$ cat src/rtl/uart_periph_if.sv
// Processor-side bus of the UART peripheral: read/write strobes, byte address,
// write data and combinational read data.
interface uart_periph_if;
  logic        rd;
  logic        wr;
  logic [31:0] addr;
  logic [31:0] wdata;
  logic [31:0] rdata;

  modport master (output rd, output wr, output addr, output wdata, input rdata);
  modport slave  (input rd, input wr, input addr, input wdata, output rdata);
endinterface

$ cat src/rtl/uart_periph.sv
// Memory-mapped UART: TXD/RXD/CON registers, 8N1 transmitter and receiver
// running independently, level interrupt on TX_DONE / RX_READY.
module uart_periph #(
  parameter int unsigned CLKS_PER_BIT = 5208,
  parameter logic [31:0] BASE         = 32'h40000018
) (
  input  logic          clk,
  input  logic          reset,
  uart_periph_if.slave  bus,
  input  logic          uart_rx,
  output logic          uart_tx,
  output logic          irq_uart
);

  localparam int unsigned CNT_W = (CLKS_PER_BIT > 1) ? $clog2(CLKS_PER_BIT) : 1;
  localparam int unsigned HALF  = (CLKS_PER_BIT / 2 > 0) ? CLKS_PER_BIT / 2 - 1 : 0;
  localparam logic [CNT_W-1:0] BIT_LAST  = CNT_W'(CLKS_PER_BIT - 1);
  localparam logic [CNT_W-1:0] HALF_LAST = CNT_W'(HALF);
  localparam logic [31:0] ADDR_TXD = BASE;
  localparam logic [31:0] ADDR_RXD = BASE + 32'd4;
  localparam logic [31:0] ADDR_CON = BASE + 32'd8;

  typedef enum logic [1:0] {IDLE, START, DATA, STOP} state_e;

  // Bus decode
  logic hit_txd, hit_rxd, hit_con;
  logic txd_wr, con_wr, rxd_rd, con_rd;
  assign hit_txd = (bus.addr == ADDR_TXD);
  assign hit_rxd = (bus.addr == ADDR_RXD);
  assign hit_con = (bus.addr == ADDR_CON);
  assign txd_wr  = bus.wr & hit_txd;
  assign con_wr  = bus.wr & hit_con;
  assign rxd_rd  = bus.rd & hit_rxd;
  assign con_rd  = bus.rd & hit_con;

  logic unused_wdata;
  assign unused_wdata = ^bus.wdata[31:8];

  // Registered state
  state_e           tx_state, rx_state;
  logic [CNT_W-1:0] tx_cnt, rx_cnt;
  logic [2:0]       tx_bit, rx_bit;
  logic [7:0]       tx_shift, rx_shift, rx_data;
  logic [1:0]       rx_sync, con_en;
  logic             tx_done, rx_ready;

  // Next-state values
  state_e           tx_state_nxt, rx_state_nxt;
  logic [CNT_W-1:0] tx_cnt_nxt, rx_cnt_nxt;
  logic [2:0]       tx_bit_nxt, rx_bit_nxt;
  logic [7:0]       tx_shift_nxt, rx_shift_nxt, rx_data_nxt;
  logic [1:0]       con_en_nxt;
  logic             tx_done_nxt, rx_ready_nxt, tx_done_set, rx_done_set;
  logic             tx_line_nxt, irq_nxt, rx_s, tx_busy;

  assign rx_s    = rx_sync[1];
  assign tx_busy = (tx_state != IDLE);

  // State register; uart_tx resets high asynchronously
  always_ff @(posedge clk or negedge reset) begin
    if (!reset) begin
      tx_state <= IDLE;
      rx_state <= IDLE;
      tx_cnt   <= '0;
      rx_cnt   <= '0;
      tx_bit   <= '0;
      rx_bit   <= '0;
      tx_shift <= '0;
      rx_shift <= '0;
      rx_data  <= '0;
      rx_sync  <= 2'b11;
      con_en   <= '0;
      tx_done  <= 1'b0;
      rx_ready <= 1'b0;
      uart_tx  <= 1'b1;
      irq_uart <= 1'b0;
    end else begin
      tx_state <= tx_state_nxt;
      rx_state <= rx_state_nxt;
      tx_cnt   <= tx_cnt_nxt;
      rx_cnt   <= rx_cnt_nxt;
      tx_bit   <= tx_bit_nxt;
      rx_bit   <= rx_bit_nxt;
      tx_shift <= tx_shift_nxt;
      rx_shift <= rx_shift_nxt;
      rx_data  <= rx_data_nxt;
      rx_sync  <= {rx_sync[0], uart_rx};
      con_en   <= con_en_nxt;
      tx_done  <= tx_done_nxt;
      rx_ready <= rx_ready_nxt;
      uart_tx  <= tx_line_nxt;
      irq_uart <= irq_nxt;
    end
  end

  // TX next state: writes are only accepted in IDLE
  always_comb begin
    tx_state_nxt = tx_state;
    tx_cnt_nxt   = tx_cnt;
    tx_bit_nxt   = tx_bit;
    tx_shift_nxt = tx_shift;
    tx_done_set  = 1'b0;
    case (tx_state)
      IDLE: begin
        if (txd_wr) begin
          tx_state_nxt = START;
          tx_cnt_nxt   = '0;
          tx_shift_nxt = bus.wdata[7:0];
        end
      end
      START: begin
        if (tx_cnt == BIT_LAST) begin
          tx_state_nxt = DATA;
          tx_cnt_nxt   = '0;
          tx_bit_nxt   = '0;
        end else begin
          tx_cnt_nxt = tx_cnt + CNT_W'(1);
        end
      end
      DATA: begin
        if (tx_cnt == BIT_LAST) begin
          tx_cnt_nxt = '0;
          if (tx_bit == 3'd7) tx_state_nxt = STOP;
          else                tx_bit_nxt   = tx_bit + 3'd1;
        end else begin
          tx_cnt_nxt = tx_cnt + CNT_W'(1);
        end
      end
      STOP: begin
        if (tx_cnt == BIT_LAST) begin
          tx_state_nxt = IDLE;
          tx_cnt_nxt   = '0;
          tx_done_set  = 1'b1;
        end else begin
          tx_cnt_nxt = tx_cnt + CNT_W'(1);
        end
      end
      default: tx_state_nxt = IDLE;
    endcase
  end

  // TX output: line level of the upcoming state, registered into uart_tx
  always_comb begin
    tx_line_nxt = 1'b1;
    case (tx_state_nxt)
      START:   tx_line_nxt = 1'b0;
      DATA:    tx_line_nxt = tx_shift_nxt[tx_bit_nxt];
      default: tx_line_nxt = 1'b1;
    endcase
  end

  // RX next state: half-bit start validation, then centre sampling
  always_comb begin
    rx_state_nxt = rx_state;
    rx_cnt_nxt   = rx_cnt;
    rx_bit_nxt   = rx_bit;
    rx_shift_nxt = rx_shift;
    rx_done_set  = 1'b0;
    case (rx_state)
      IDLE: begin
        if (!rx_s) begin
          rx_state_nxt = START;
          rx_cnt_nxt   = '0;
        end
      end
      START: begin
        if (rx_cnt == HALF_LAST) begin
          rx_cnt_nxt = '0;
          rx_bit_nxt = '0;
          rx_state_nxt = rx_s ? IDLE : DATA;
        end else begin
          rx_cnt_nxt = rx_cnt + CNT_W'(1);
        end
      end
      DATA: begin
        if (rx_cnt == BIT_LAST) begin
          rx_cnt_nxt   = '0;
          rx_shift_nxt = {rx_s, rx_shift[7:1]};
          if (rx_bit == 3'd7) rx_state_nxt = STOP;
          else                rx_bit_nxt   = rx_bit + 3'd1;
        end else begin
          rx_cnt_nxt = rx_cnt + CNT_W'(1);
        end
      end
      STOP: begin
        if (rx_cnt == BIT_LAST) begin
          rx_state_nxt = IDLE;
          rx_cnt_nxt   = '0;
          rx_done_set  = rx_s;
        end else begin
          rx_cnt_nxt = rx_cnt + CNT_W'(1);
        end
      end
      default: rx_state_nxt = IDLE;
    endcase
  end

  // Flags: a set on the same edge as a read-clear wins
  always_comb begin
    con_en_nxt   = con_wr ? bus.wdata[1:0] : con_en;
    tx_done_nxt  = tx_done_set | (tx_done & ~con_rd);
    rx_ready_nxt = rx_done_set | (rx_ready & ~rxd_rd);
    rx_data_nxt  = rx_done_set ? rx_shift : rx_data;
    irq_nxt      = (con_en_nxt[0] & tx_done_nxt) | (con_en_nxt[1] & rx_ready_nxt);
  end

  // Combinational read mux
  always_comb begin
    bus.rdata = '0;
    if (bus.rd) begin
      if (hit_rxd) bus.rdata = {24'd0, rx_data};
      if (hit_con) bus.rdata = {27'd0, tx_busy, rx_ready, tx_done, con_en};
    end
  end

endmodule

$ cat src/flat_wrapper.sv
// flat-port wrapper written by rule: the top's interface ports become plain ports
module uart_periph_flat 
#(
  parameter int unsigned CLKS_PER_BIT = 5208,
  parameter logic [31:0] BASE         = 32'h40000018
)
  (clk, reset, uart_rx, uart_tx, irq_uart, bus_rd, bus_wr, bus_addr, bus_wdata, bus_rdata);
  uart_periph_if bus_i ();
  input  logic clk;
  input  logic reset;
  input  logic uart_rx;
  output logic uart_tx;
  output logic irq_uart;
  input wire logic [$bits(bus_i.rd)-1:0] bus_rd;
  input wire logic [$bits(bus_i.wr)-1:0] bus_wr;
  input wire logic [$bits(bus_i.addr)-1:0] bus_addr;
  input wire logic [$bits(bus_i.wdata)-1:0] bus_wdata;
  output wire logic [$bits(bus_i.rdata)-1:0] bus_rdata;
  assign bus_i.rd = bus_rd;
  assign bus_i.wr = bus_wr;
  assign bus_i.addr = bus_addr;
  assign bus_i.wdata = bus_wdata;
  assign bus_rdata = bus_i.rdata;
  uart_periph #(.CLKS_PER_BIT(CLKS_PER_BIT), .BASE(BASE)) u_core (.clk(clk), .reset(reset), .bus(bus_i), .uart_rx(uart_rx), .uart_tx(uart_tx), .irq_uart(irq_uart));
endmodule
$ cat config.mk
export PLATFORM = ihp-sg13g2
export DESIGN_NAME = uart_periph_flat
export DESIGN_NICKNAME = d
export VERILOG_FILES = /design/src/rtl/uart_periph_if.sv /design/src/rtl/uart_periph.sv /design/src/flat_wrapper.sv
export SDC_FILE = /design/constraint.sdc
export NUM_CORES = 1
export LEC_CHECK = 0
export CAP_MARGIN = 30
export CORE_MARGIN = 20
export CORE_UTILIZATION = 40
export CTS_CLUSTER_DIAMETER = 120
export DETAILED_ROUTE_END_ITERATION = 16
export DONT_BUFFER_PORTS = 1
export GPL_TIMING_DRIVEN = 0
export PLACE_DENSITY_LB_ADDON = 0.12
export SLEW_MARGIN = 40
export SYNTH_ARGS = -nofsm -noshare
export SYNTH_HDL_FRONTEND = slang
export SYNTH_SLANG_ARGS = --single-unit
$ cat constraint.sdc
create_clock -name clk -period 3.9 [get_ports clk]
set_input_delay 0.195 -clock clk [delete_from_list [all_inputs] [get_ports clk]]
set_output_delay 0.195 -clock clk [all_outputs]
set_load 0.01 [all_outputs]
==> impl_results.md, run 1 <==
- Initial antenna violation count: 0
- Nature of the critical path startpoint: flip-flop
- GRT overflow: 0
- Row count: 33
- Core box area: ~16000 um^2
- Max-slew violations: 0
- Layout filler cell count: 955
- Crit path DAT: 2.12 ns
- Highest routed layer: Metal4
- Global-route wire length before repair: 19200 um
- Largest fanout on the critical path: 7
- Cells after synthesis: 404
- Vias in the first global route: 3069
- Total GRT Usage: 5.86%
- Syn avg cell area: 16.7 um^2
- Clock transition at path regs: 0.03 ns
- Worst slew pin tran: 0.526 ns
- Failing checks: negative hold slack, max-fanout violations
- Post_cts resized: 0
- Final min period: 1.91 ns
- Critical Path End Type: flip-flop
- CTS tree: built
- Area delta synth->final: 13.2%
- Worst Clk Skew: 0.00346 ns
- Die width: 170 um
- Final setup fails: 0
- Pwr dens: 214 nW/um^2
- Htree depth: 4
- Wire length on Metal4: 165 um
- Post-Place Setup Slack: 1.96 ns
- Wire length on Metal3: 4860 um
- PnR worst setup slack: 1.99 ns
- Synth area leaders: dfrbpq_1 49%, mux2_1 6.7%, o21ai_1 5.2%
- Clk buf depth: 2
- Io pins: 103
- Clk root buf: buf_4
- Worst Setup Path Type: flip-flop to flip-flop
- Post-synthesis cell type count: 31
- I/O Buffers: 0
- Initial DRC count: 100
- Number of diodes: 0
- Post-Layout Cell Count: 479
- Hold Vio Cnt, Final: 47
- Max Fclk: 0.524 GHz
- Max-cap violations: 0
- Final Instance Area: 7650 um^2
- GPL Wtd Cong: about 0.50
- Wl on Metal2: 7130 um
- Area after DPL: 7010 um^2
- Placed insts: 439
- Worst EP required: roughly 4.1 ns
- Hold Crit Class: primary input to asynchronous set/reset pin
- Slew headroom: 79.0%
- Initial Util: around two fifths
- Routed length per instance: about 25 um
- Die Height: 170 um
- First-pass iteration count of the detailed router: 4
- Clock latency on the worst-skew pair: 0.33 ns
- Synth warnings: 1
- Vias: 2957
- Share of post-route cells with drive strength above 1: 5.85%
- Vias per cell: 6.17
- Drt drc: 0
- Final wirelength: 12200 um
- Post-DRT Antenna Nets: 0
- Num CTS Buffers: 17
- DP Wirelength: 9030 um
- Clock sink total: slightly below 70
- NumNets Final: roughly 540
- Peak supply drop: 1.55 mV
- Die area: 28900 um^2
- Pins over their fanout limit: 1
- Flops & latches, synth: 68
- Pin count of the biggest net entering global routing: 65
- Worst Hold Margin: -0.0255 ns
- Synth top area share: 49.3%
- RSZ-0062 raised after global routing: false
- Leak Pwr: around 570 nW
- Syn Std Cell Area: 6760 um^2
- Post-synth top area cell: dfrbpq_1
- Final period util: 49.0%
- Total power: 1.64 mW
- N_taps: 0
- Status: finished with violations
- Seq/Total Area, Yosys: between 40% and 50%
- Total Neg Setup Slack: 0 ns
-- area by class of cell --
class / count / area (um^2) / area share [%]
plain buffers: 35 / 254 / 3.32
clock buffers: 17 / 392 / 5.12
clock inverters: 12 / 65.3 / 0.854
inverters: 20 / 109 / 1.42
multi-input cells: 280 / 3060 / 40.0
flip-flops and latches: 68 / 3330 / 43.5
tie cells: 24 / 174 / 2.28
repair buffers: 23 / 267 / 3.49
-- synth_stat cells --
master	count
nand3b_1	4
nor4_2	8
a21oi_1	21
nand2b_1	16
a21o_1	9
or3_1	2
a22oi_1	8
mux4_1	2
nand2_1	28
nand3_1	13
nor2b_1	5
nor2_2	1
dfrbpq_1	68
inv_1	20
and3_1	2
nor2_1	32
xor2_1	5
nor4_1	9
or4_1	3
or2_1	8
nor3_1	9
xnor2_1	3
tielo	1
a221oi_1	2
and2_1	10
o21ai_1	39
mux2_1	25
mux2_2	2
buf_1	35
and4_1	8
nand4_1	6
-- sequential cells by signal, summed over array words and instances, names as in the netlist, 3 cells and up --
signal           count
u_core.rx_bit        3
u_core.tx_bit        3
u_core.tx_shift      8
u_core.rx_data       8
u_core.rx_shift      8
u_core.tx_cnt       13
u_core.rx_cnt       13
-- metrics by stage --
step | hold WS, ns | util [%]
finish | -0.0255 | 47.3
global route | 0.00272 | 47.3
global placement | 0.185 | 42.9
floorplan | 0.184 | -
detailed placement | 0.186 | 43.4
CTS | 0.00468 | 47.3
-- worst max-delay path, stage by stage, from the launching register on --
cell and delay, ns:
dfrbpq_1 0.19, nor2_1 0.27, nand2_1 0.16, nor4_2 0.46, mux2_2 0.28, mux4_1 0.21
nor4_1 0.11, or3_1 0.10
-- metal layers --
layer | global-route usage [%] | vias to the layer above
Metal1 | - | 1575
Metal2 | 15.5 | 1339
Metal3 | 8.79 | 43
Metal4 | 0 | 0
Metal5 | 0 | -
-- cells by family (layout without fill, tap and decap cells) --
logic type / after synthesis / after routing / share of synthesized area (%)
other: 1 / 24 / 0.107
AND/OR/NAND/NOR: 164 / 164 / 23.6
buffers and inverters: 55 / 107 / 5.37
multiplexers: 29 / 29 / 8.43
XOR/XNOR: 8 / 8 / 1.72
flip-flops: 68 / 68 / 49.3
AO/OA/AOI/OAI: 79 / 79 / 11.5
-- cell usage in the layout (no fill, tap or decap), types with 3 or more instances in the layout --
cell,instances
nor4_2,8
a22oi_1,8
inv_1,32
xnor2_1,3
buf_8,16
mux2_1,25
nand3_1,13
and4_1,8
a21o_1,9
or2_1,8
nand4_1,6
xor2_1,5
nor2b_1,5
dfrbpq_1,68
nand3b_1,4
nor3_1,9
a21oi_1,21
or4_1,3
nand2b_1,16
nor4_1,9
dlygate4sd3_1,11
nor2_1,32
nand2_1,28
o21ai_1,39
buf_1,47
and2_1,10
tielo,24
-- where the power goes --
part	internal, mW	switching (mW)	total (mW)
registers	0.962	0.0148	0.977
clock network	0.318	0.198	0.516
logic	0.0651	0.0802	0.145
-- worst paths after layout --
| path | from | end | slack [ns] | cells after the start |
|---|---|---|---|---|
| setup / recovery | u_core.tx_state[1] | u_core.uart_tx | 1.99 | 7 |
| hold / removal | reset | u_core.rx_cnt[3] | -0.03 | 0 |
| setup reg to reg | u_core.tx_state[1] | u_core.uart_tx | 1.99 | 7 |
| hold reg to reg | u_core.rx_sync[0] | u_core.rx_sync[1] | 0.19 | 0 |
| max in group asynchronous | reset | u_core.rx_cnt[2] | 3.43 | 1 |
| min in group clk | bus_wdata[1] | u_core.con_en[1] | 0.02 | 1 |
-- timing repair --
| action | 4_1_cts | 5_1_grt |
|---|---|---|
| endpoints found under the hold margin | 14 | 0 |
| hold buffers | 11 | 0 |
| setup buffers | 0 | 0 |
(Power assumes the default switching activity.)
==> run 2: changes to the inputs <==
clock period = 1.7 ns   (was 3.9 ns; I/O delays follow)
==> run 2 against run 1 <==
Compared with the run above: global-route usage hardly changed; core utilization is 1.0 points higher; design area rose by 2.2%; the run ends with max-fanout violations unresolved; combinational power is 150% higher; clock power is 130% higher; highest routed layer unchanged; final cell count rose by 1.9%; worst setup slack got worse by 1.9 ns; largest power group unchanged; fmax grew 19%; via count barely moved.
==> impl_results.md, run 2 (synthesized netlist as in run 1, its figures left out) <==
- Final Instance Area: 7820 um^2 (+2.2%)
- Initial DRC count: 82 (-18%)
- Sequential Area: 3330 um^2 (unchanged)
- Pwr dens: 484 nW/um^2 (+130%)
- Vias in the first global route: 3084 (+0.49%)
- RSZ-0062 raised after global routing: false
- Clock transition at path regs: 0.03 ns (about the same)
- Worst EP required: 1.91 ns (-2.20 ns)
- Die area: 28900 um^2 (unchanged)
- Sw Ratio: 18.3% (+0.46 points)
- Leading cell type in the layout, fill and taps excluded: dfrbpq_1
- Worst Clk Skew: 0.00301 ns (-0.000446 ns)
- Total power: 3.78 mW (+130%)
- Worst path cell trace: buf_1, buf_2, nand2b_2, a21oi_1, nand4_1, nand3b_1, buf_4, buf_1, mux4_1, a221oi_1, or3_1
- Largest registers: u_core.rx_cnt (13), u_core.tx_cnt (13)
- Worst slew pin tran: 0.300 ns (-0.226 ns)
- Final setup fails: 0 (unchanged)
- DP Wirelength: 9030 um (unchanged)
- Num CTS Buffers: 17 (unchanged)
- Post-DRT Antenna Nets: 0 (unchanged)
- Htree depth: 4 (unchanged)
- CTS tree: built
- Clk buf depth: 2 (unchanged)
- Pins over their fanout limit: 2 (+1)
- Failing checks: max-fanout violations
- Leak Pwr: 561 nW (-1.2%)
- Slowest stage delay, CP: 0.20 ns (-0.26 ns)
- Final period util: 94.6% (+46 points)
- Layout filler cell count: 946 (-0.94%)
- Clk root buf: buf_4
- Max-slew violations: 0 (unchanged)
- Footprint of the multi-input gates: 3110 um^2 (+1.6%)
- Final wirelength: 12200 um (+0.70%)
- Worst path slowest cell: dfrbpq_1
- Area after DPL: 7010 um^2 (unchanged)
- Worst Setup Path Type: flip-flop to flip-flop
- CP Buf/Inv Count: 4 (+4)
- Max-cap violations: 0 (unchanged)
- Die width: 170 um (unchanged)
- CP top delay family: simple AND/OR/NAND/NOR gates
- Routed length per instance: 25.1 um (-1.2%)
- Clk pwr share: 31.2% (-0.3 points)
- Hold Vio Cnt, Final: 0 (-100%)
- Die Height: 170 um (unchanged)
- Pin count of the biggest net entering global routing: 69 (+6.2%)
- NumNets Final: 547 (+1.7%)
- Status: finished with violations
- Row count: 33 (unchanged)
- Largest fanout on the critical path: 8 (+1)
- Core box area: 16200 um^2 (unchanged)
- Slew headroom: 88.0% (+9.0 points)
- First-pass iteration count of the detailed router: 4 (unchanged)
- Drt drc: 0 (unchanged)
- I/O Buffers: 0 (unchanged)
- Combinational Power Share: 9.6% (+0.7 points)
- Total GRT Usage: 5.88% (+0.024 points)
- Area delta synth->final: 15.6%
- Critical Path End Type: flip-flop
- Initial Util: 41.8% (unchanged)
- N_taps: 0 (unchanged)
- Clock sink total: 68 (unchanged)
- Global-route wire length before repair: 19300 um (+0.41%)
- Number of diodes: 0 (unchanged)
- Most frequent cells in the layout: 68 x dfrbpq_1, 50 x buf_1, 39 x o21ai_1, 32 x inv_1, 31 x nor2_1
- Vias per cell: 6.06 (-1.9%)
- Crit path DAT: 1.82 ns (-0.30 ns)
- Share of post-route cells with drive strength above 1: 8.40% (+2.6 points)
- Io pins: 103 (unchanged)
- GPL Wtd Cong: 0.501 (unchanged)
- Peak supply drop: 3.64 mV (+130%)
- Net Sw Power: 0.694 mW (+140%)
- Seq pwr share: 59.2% (-0.4 points)
- Clock latency on the worst-skew pair: 0.33 ns (about the same)
- Internal Power: 3.09 mW (+130%)
- Vias: 2956 (-0.034%)
- Max Fclk: 0.622 GHz (+19%)
- Final min period: 1.61 ns (-0.302 ns)
- Nature of the critical path startpoint: flip-flop
- Cell mode on critical path: buf_1
- Hold Crit Class: primary input to flip-flop
- Initial antenna violation count: 0 (unchanged)
- GRT overflow: 0 (unchanged)
-- run 2: changes by cell type in the layout (fill, tap and decap cells not counted), moves of 2 or more --
cell	delta
buf_1	+3
buf_2	+4
nor4_1	-3
nor4_2	+3
buf_4	+2
-- run 2: cell type report --
cell class,count,area share (%)
buffer,35,3.25
clock buffer,17,5.01
clock inverter,12,0.836
inverter,20,1.39
multi-input combinational,280,39.8
sequential,68,42.6
tie,24,2.23
timing repair buffer,32,4.90
-- run 2: power by group through the flow --
stage               Combinational, mW  Sequential [mW]  Clock (mW)
floorplan                       0.240             2.25           0
global placement                0.296             2.26           0
detailed placement              0.314             2.26           0
CTS                             0.330             2.24        1.22
global route                    0.399             2.24        1.29
finish                          0.362             2.24        1.18
-- run 2: timing repair --
action	4_1_cts	5_1_grt
resized for setup	1	7
endpoints found under the setup margin	15	3
pin swaps	2	2
setup buffers	6	3
endpoints found under the hold margin	80	68
hold buffers	9	2
-- run 2: worst reg2reg max path: cells and delay by family (launching register included) --
| family | cells | stage delay (ns) |
|---|---|---|
| compound gates | 2 | 0.26 |
| buf+inv | 4 | 0.42 |
| flops | 1 | 0.20 |
| mux | 1 | 0.14 |
| simple gates | 4 | 0.49 |
-- run 2: final timing paths --
path | startpoint | end | slack (ns) | cells after the start
max in group asynchronous | reset | u_core.tx_shift[4] | 1.20 | 2
max | u_core.tx_state[0] | u_core.uart_tx | 0.09 | 11
min in group asynchronous | reset | u_core.rx_cnt[2] | 0.46 | 2
max reg2reg | u_core.tx_state[0] | u_core.uart_tx | 0.09 | 11
min | bus_addr[5] | u_core.con_en[0] | 0.03 | 2
min reg2reg | u_core.rx_sync[0] | u_core.rx_sync[1] | 0.19 | 0
-- run 2: per-stage QoR --
step	util, %	std cells	TNS (ns)	hold slack [ns]	setup WS (ns)
CTS	47.5	483	0	-0.120	0.0276
global placement	42.9	427	-0.560	0.140	-0.207
global route	48.4	488	0	0.0241	0.00526
floorplan	-	427	0	0.136	0.129
finish	48.4	488	0	0.0302	0.0915
detailed placement	43.4	439	-1.43	0.138	-0.222
-- run 2: routing by layer --
layer	global-route usage, %	vias up	wire, um
Metal5	0	-	0
Metal1	-	1594	-
Metal2	15.5	1329	7200
Metal4	0	0	152
Metal3	8.85	33	4890
==> run 3: changes to the inputs <==
ABC_AREA = 1   (was unset)
SLEW_MARGIN = 30   (was 40)
==> run 3 against run 2 <==
Compared with the run above: global-route usage about the same; largest cell class unchanged; wire length down 1.2%; fmax rose by 4.9%; the run still ends with max-fanout violations unresolved; highest routed layer unchanged.
==> impl_results.md, run 3 <==
- Clock latency on the worst-skew pair: 0.33 ns (about the same)
- Post-DRT Antenna Nets: 0 (unchanged)
- Flops & latches, synth: 68 (unchanged)
- DP Wirelength: 9220 um (+2.2%)
- Post-synth top cells: 75 x nand2_1, 70 x inv_1, 68 x dfrbpq_1
- Pwr dens: 493 nW/um^2 (+1.9%)
- Final Instance Area: 7780 um^2 (-0.42%)
- Number of diodes: 0 (unchanged)
- Final period util: 90.2% (-4.4 points)
- Vias per cell: 5.54 (-8.6%)
- Area after DPL: 7050 um^2 (+0.52%)
- Slew headroom: 87.7% (-0.35 points)
- Syn avg cell area: 13.9 um^2 (-17%)
- Worst Hold Margin: 0.0242 ns (-0.00593 ns)
- Cells after synthesis: 492 (+22%)
- Pin count of the biggest net entering global routing: 69 (unchanged)
- Num CTS Buffers: 17 (unchanged)
- Crit path DAT: 1.73 ns (-0.09 ns)
- Initial Util: 42.0% (+0.18 points)
- Worst Setup Path Type: flip-flop to flip-flop
- Worst slew pin tran: 0.309 ns (+0.00888 ns)
- Primary FF master, synth: dfrbpq_1
- Global-route wire length before repair: 19700 um (+1.9%)
- Final wirelength: 12100 um (-1.2%)
- Sequential Area: 3330 um^2 (unchanged)
- Layout filler cell count: 1021 (+7.9%)
- Die Height: 171 um (+0.45%)
- Seq/Total Area, Yosys: 48.7% (-0.58 points)
- GRT overflow: 0 (unchanged)
- Worst Clk Skew: 0.00363 ns (+0.000614 ns)
- Post-Layout Cell Count: 566 (+16%)
- Core box area: 16300 um^2 (+0.74%)
- Clk buf depth: 2 (unchanged)
- Final setup fails: 0 (unchanged)
- Synth top area share: 48.7% (-0.58 points)
- CTS tree: built
- Max-cap violations: 0 (unchanged)
- Worst EP required: 1.90 ns (about the same)
- Total power: 3.84 mW (+1.4%)
- Most frequent cell after synthesis: nand2_1
- NumNets Final: 625 (+14%)
- Status: finished with violations
- Clock sink total: 68 (unchanged)
- GPL Wtd Cong: 0.488 (-2.7%)
- N_taps: 0 (unchanged)
- Failing checks: max-fanout violations
- RSZ-0062 raised after global routing: false
- Synth area leaders: dfrbpq_1 49%, nand2_1 8.0%, o21ai_1 6.0%
- Most frequent cells in the layout: 82 x inv_1, 74 x nand2_1, 68 x dfrbpq_1, 51 x nor2_1, 45 x o21ai_1
- Largest registers: u_core.rx_cnt (13), u_core.tx_cnt (13)
- Initial antenna violation count: 0 (unchanged)
- Initial DRC count: 125 (+52%)
- Worst path cell trace: nand2_2, inv_2, nand2_2, inv_1, nand4_1, nor4_2, nand4_1, buf_4, buf_2, buf_1, o21ai_1
- Die width: 171 um (+0.45%)
- Io pins: 103 (unchanged)
- Drt drc: 0 (unchanged)
- Post-synthesis cell type count: 33 (+6.5%)
- Vias in the first global route: 3215 (+4.2%)
- Htree depth: 4 (unchanged)
- Critical Path End Type: flip-flop
- Worst path slowest cell: nor4_2
- Die area: 29200 um^2 (+0.90%)
- Max-slew violations: 0 (unchanged)
- Row count: 33 (unchanged)
- Largest fanout on the critical path: 8 (unchanged)
- R2R cell count: 11 (unchanged)
- Post-synth top area cell: dfrbpq_1
- Pins over their fanout limit: 2 (unchanged)
- Hold Crit Class: primary input to flip-flop
- Syn Std Cell Area: 6840 um^2 (+1.2%)
- Leading cell type in the layout, fill and taps excluded: inv_1
- Share of post-route cells with drive strength above 1: 11.7% (+3.3 points)
- Nature of the critical path startpoint: flip-flop
- Total Neg Setup Slack: 0 ns (unchanged)
- Clock transition at path regs: 0.03 ns (about the same)
- First-pass iteration count of the detailed router: 4 (unchanged)
- Synth warnings: 1 (unchanged)
- Leak Pwr: 559 nW (-0.47%)
- Peak supply drop: 5.67 mV (+56%)
- Hold Path Depth: 4 (+2)
- Footprint of the multi-input gates: 2850 um^2 (-8.2%)
- Placed insts: 521 (+19%)
- Slowest stage delay, CP: 0.23 ns (+0.03 ns)
- Area delta synth->final: 13.8%
- Hold Vio Cnt, Final: 0 (unchanged)
- Final min period: 1.53 ns (-0.0747 ns)
- Total GRT Usage: 5.88% (about the same)
- I/O Buffers: 0 (unchanged)
- Vias: 3134 (+6.0%)
- Routed length per instance: 21.4 um (-15%)
- Clk root buf: buf_4
- Max Fclk: 0.652 GHz (+4.9%)
-- run 3: cell count changes in the layout (fill, tap and decap cells not counted), moves of 12 or more --
| cell | before | now |
|---|---|---|
| buf_1 | 50 | 34 |
| nand2_1 | 28 | 74 |
| mux2_1 | 25 | 1 |
| nor2_1 | 31 | 51 |
| nand2_2 | 0 | 12 |
| nand3_1 | 13 | 31 |
| inv_1 | 32 | 82 |
-- run 3: kinds of logic after synthesis --
kind of cell,synth area share (%)
muxes,0.265
other,0.106
and+or+nand+nor,30.9
xor gates and xnor gates,0.424
AOI/OAI and AO/OA,10.1
DFF,48.7
buffers and inverters,9.55
-- run 3: report_power, final --
group          switching, mW  total (mW)  internal (mW)
combinational          0.202       0.331          0.128
sequential            0.0544        2.32           2.26
clock                  0.463        1.19          0.729
-- run 3: final timing paths --
| check | startpoint | to | slack (ns) |
|---|---|---|---|
| max in group asynchronous | reset | u_core.tx_bit[0] | 1.20 |
| worst min register to register | u_core.rx_sync[0] | u_core.rx_sync[1] | 0.20 |
| min in group asynchronous | reset | u_core.rx_cnt[11] | 0.46 |
| worst min-delay path | bus_wr | u_core.irq_uart | 0.02 |
| worst max register to register | u_core.rx_cnt[0] | u_core.rx_data[4] | 0.17 |
| worst max-delay path | u_core.rx_cnt[0] | u_core.rx_data[4] | 0.17 |
-- run 3: stage by stage --
step,setup slack (ns),utilization [%]
after global routing,0.00533,47.8
after floorplan,0.463,-
final,0.166,47.8
after global placement,0.221,43.0
after CTS,0.0836,47.2
after detailed placement,0.00561,43.3
-- run 3: routing by layer --
| metal | share of wire (%) | vias up | wire length [um] | global-route usage (%) |
|---|---|---|---|---|
| Metal1 | - | 1720 | - | - |
| Metal2 | 61 | 1373 | 7440 | 15.8 |
| Metal3 | 37 | 41 | 4540 | 8.58 |
| Metal4 | 1.0 | 0 | 121 | 0 |
| Metal5 | 0 | - | 0 | 0 |
-- run 3: repair_timing --
| item | 4_1_cts | 5_1_grt |
|---|---|---|
| hold buffers | 11 | 2 |
| endpoints found under the hold margin | 80 | 68 |
| resized for setup | 0 | 4 |
| endpoints found under the setup margin | 0 | 11 |
| setup buffers | 0 | 3 |
-- run 3: worst max-delay path, delay by kind of cell, from the launching register on --
family | cells | cell delay [ns]
DFF | 1 | 0.22
buffers and inverters | 5 | 0.45
and+or+nand+nor | 5 | 0.65
AOI/OAI and AO/OA | 1 | 0.11
-- run 3: layout make-up --
cell class / count / area share, %
multi-input cells: 318 / 36.6
plain buffers: 30 / 3.03
clock inverters: 12 / 0.839
inverters: 75 / 5.45
repair buffers: 22 / 3.96
clock buffers: 17 / 5.03
tie cells: 24 / 2.24
flip-flops and latches: 68 / 42.8
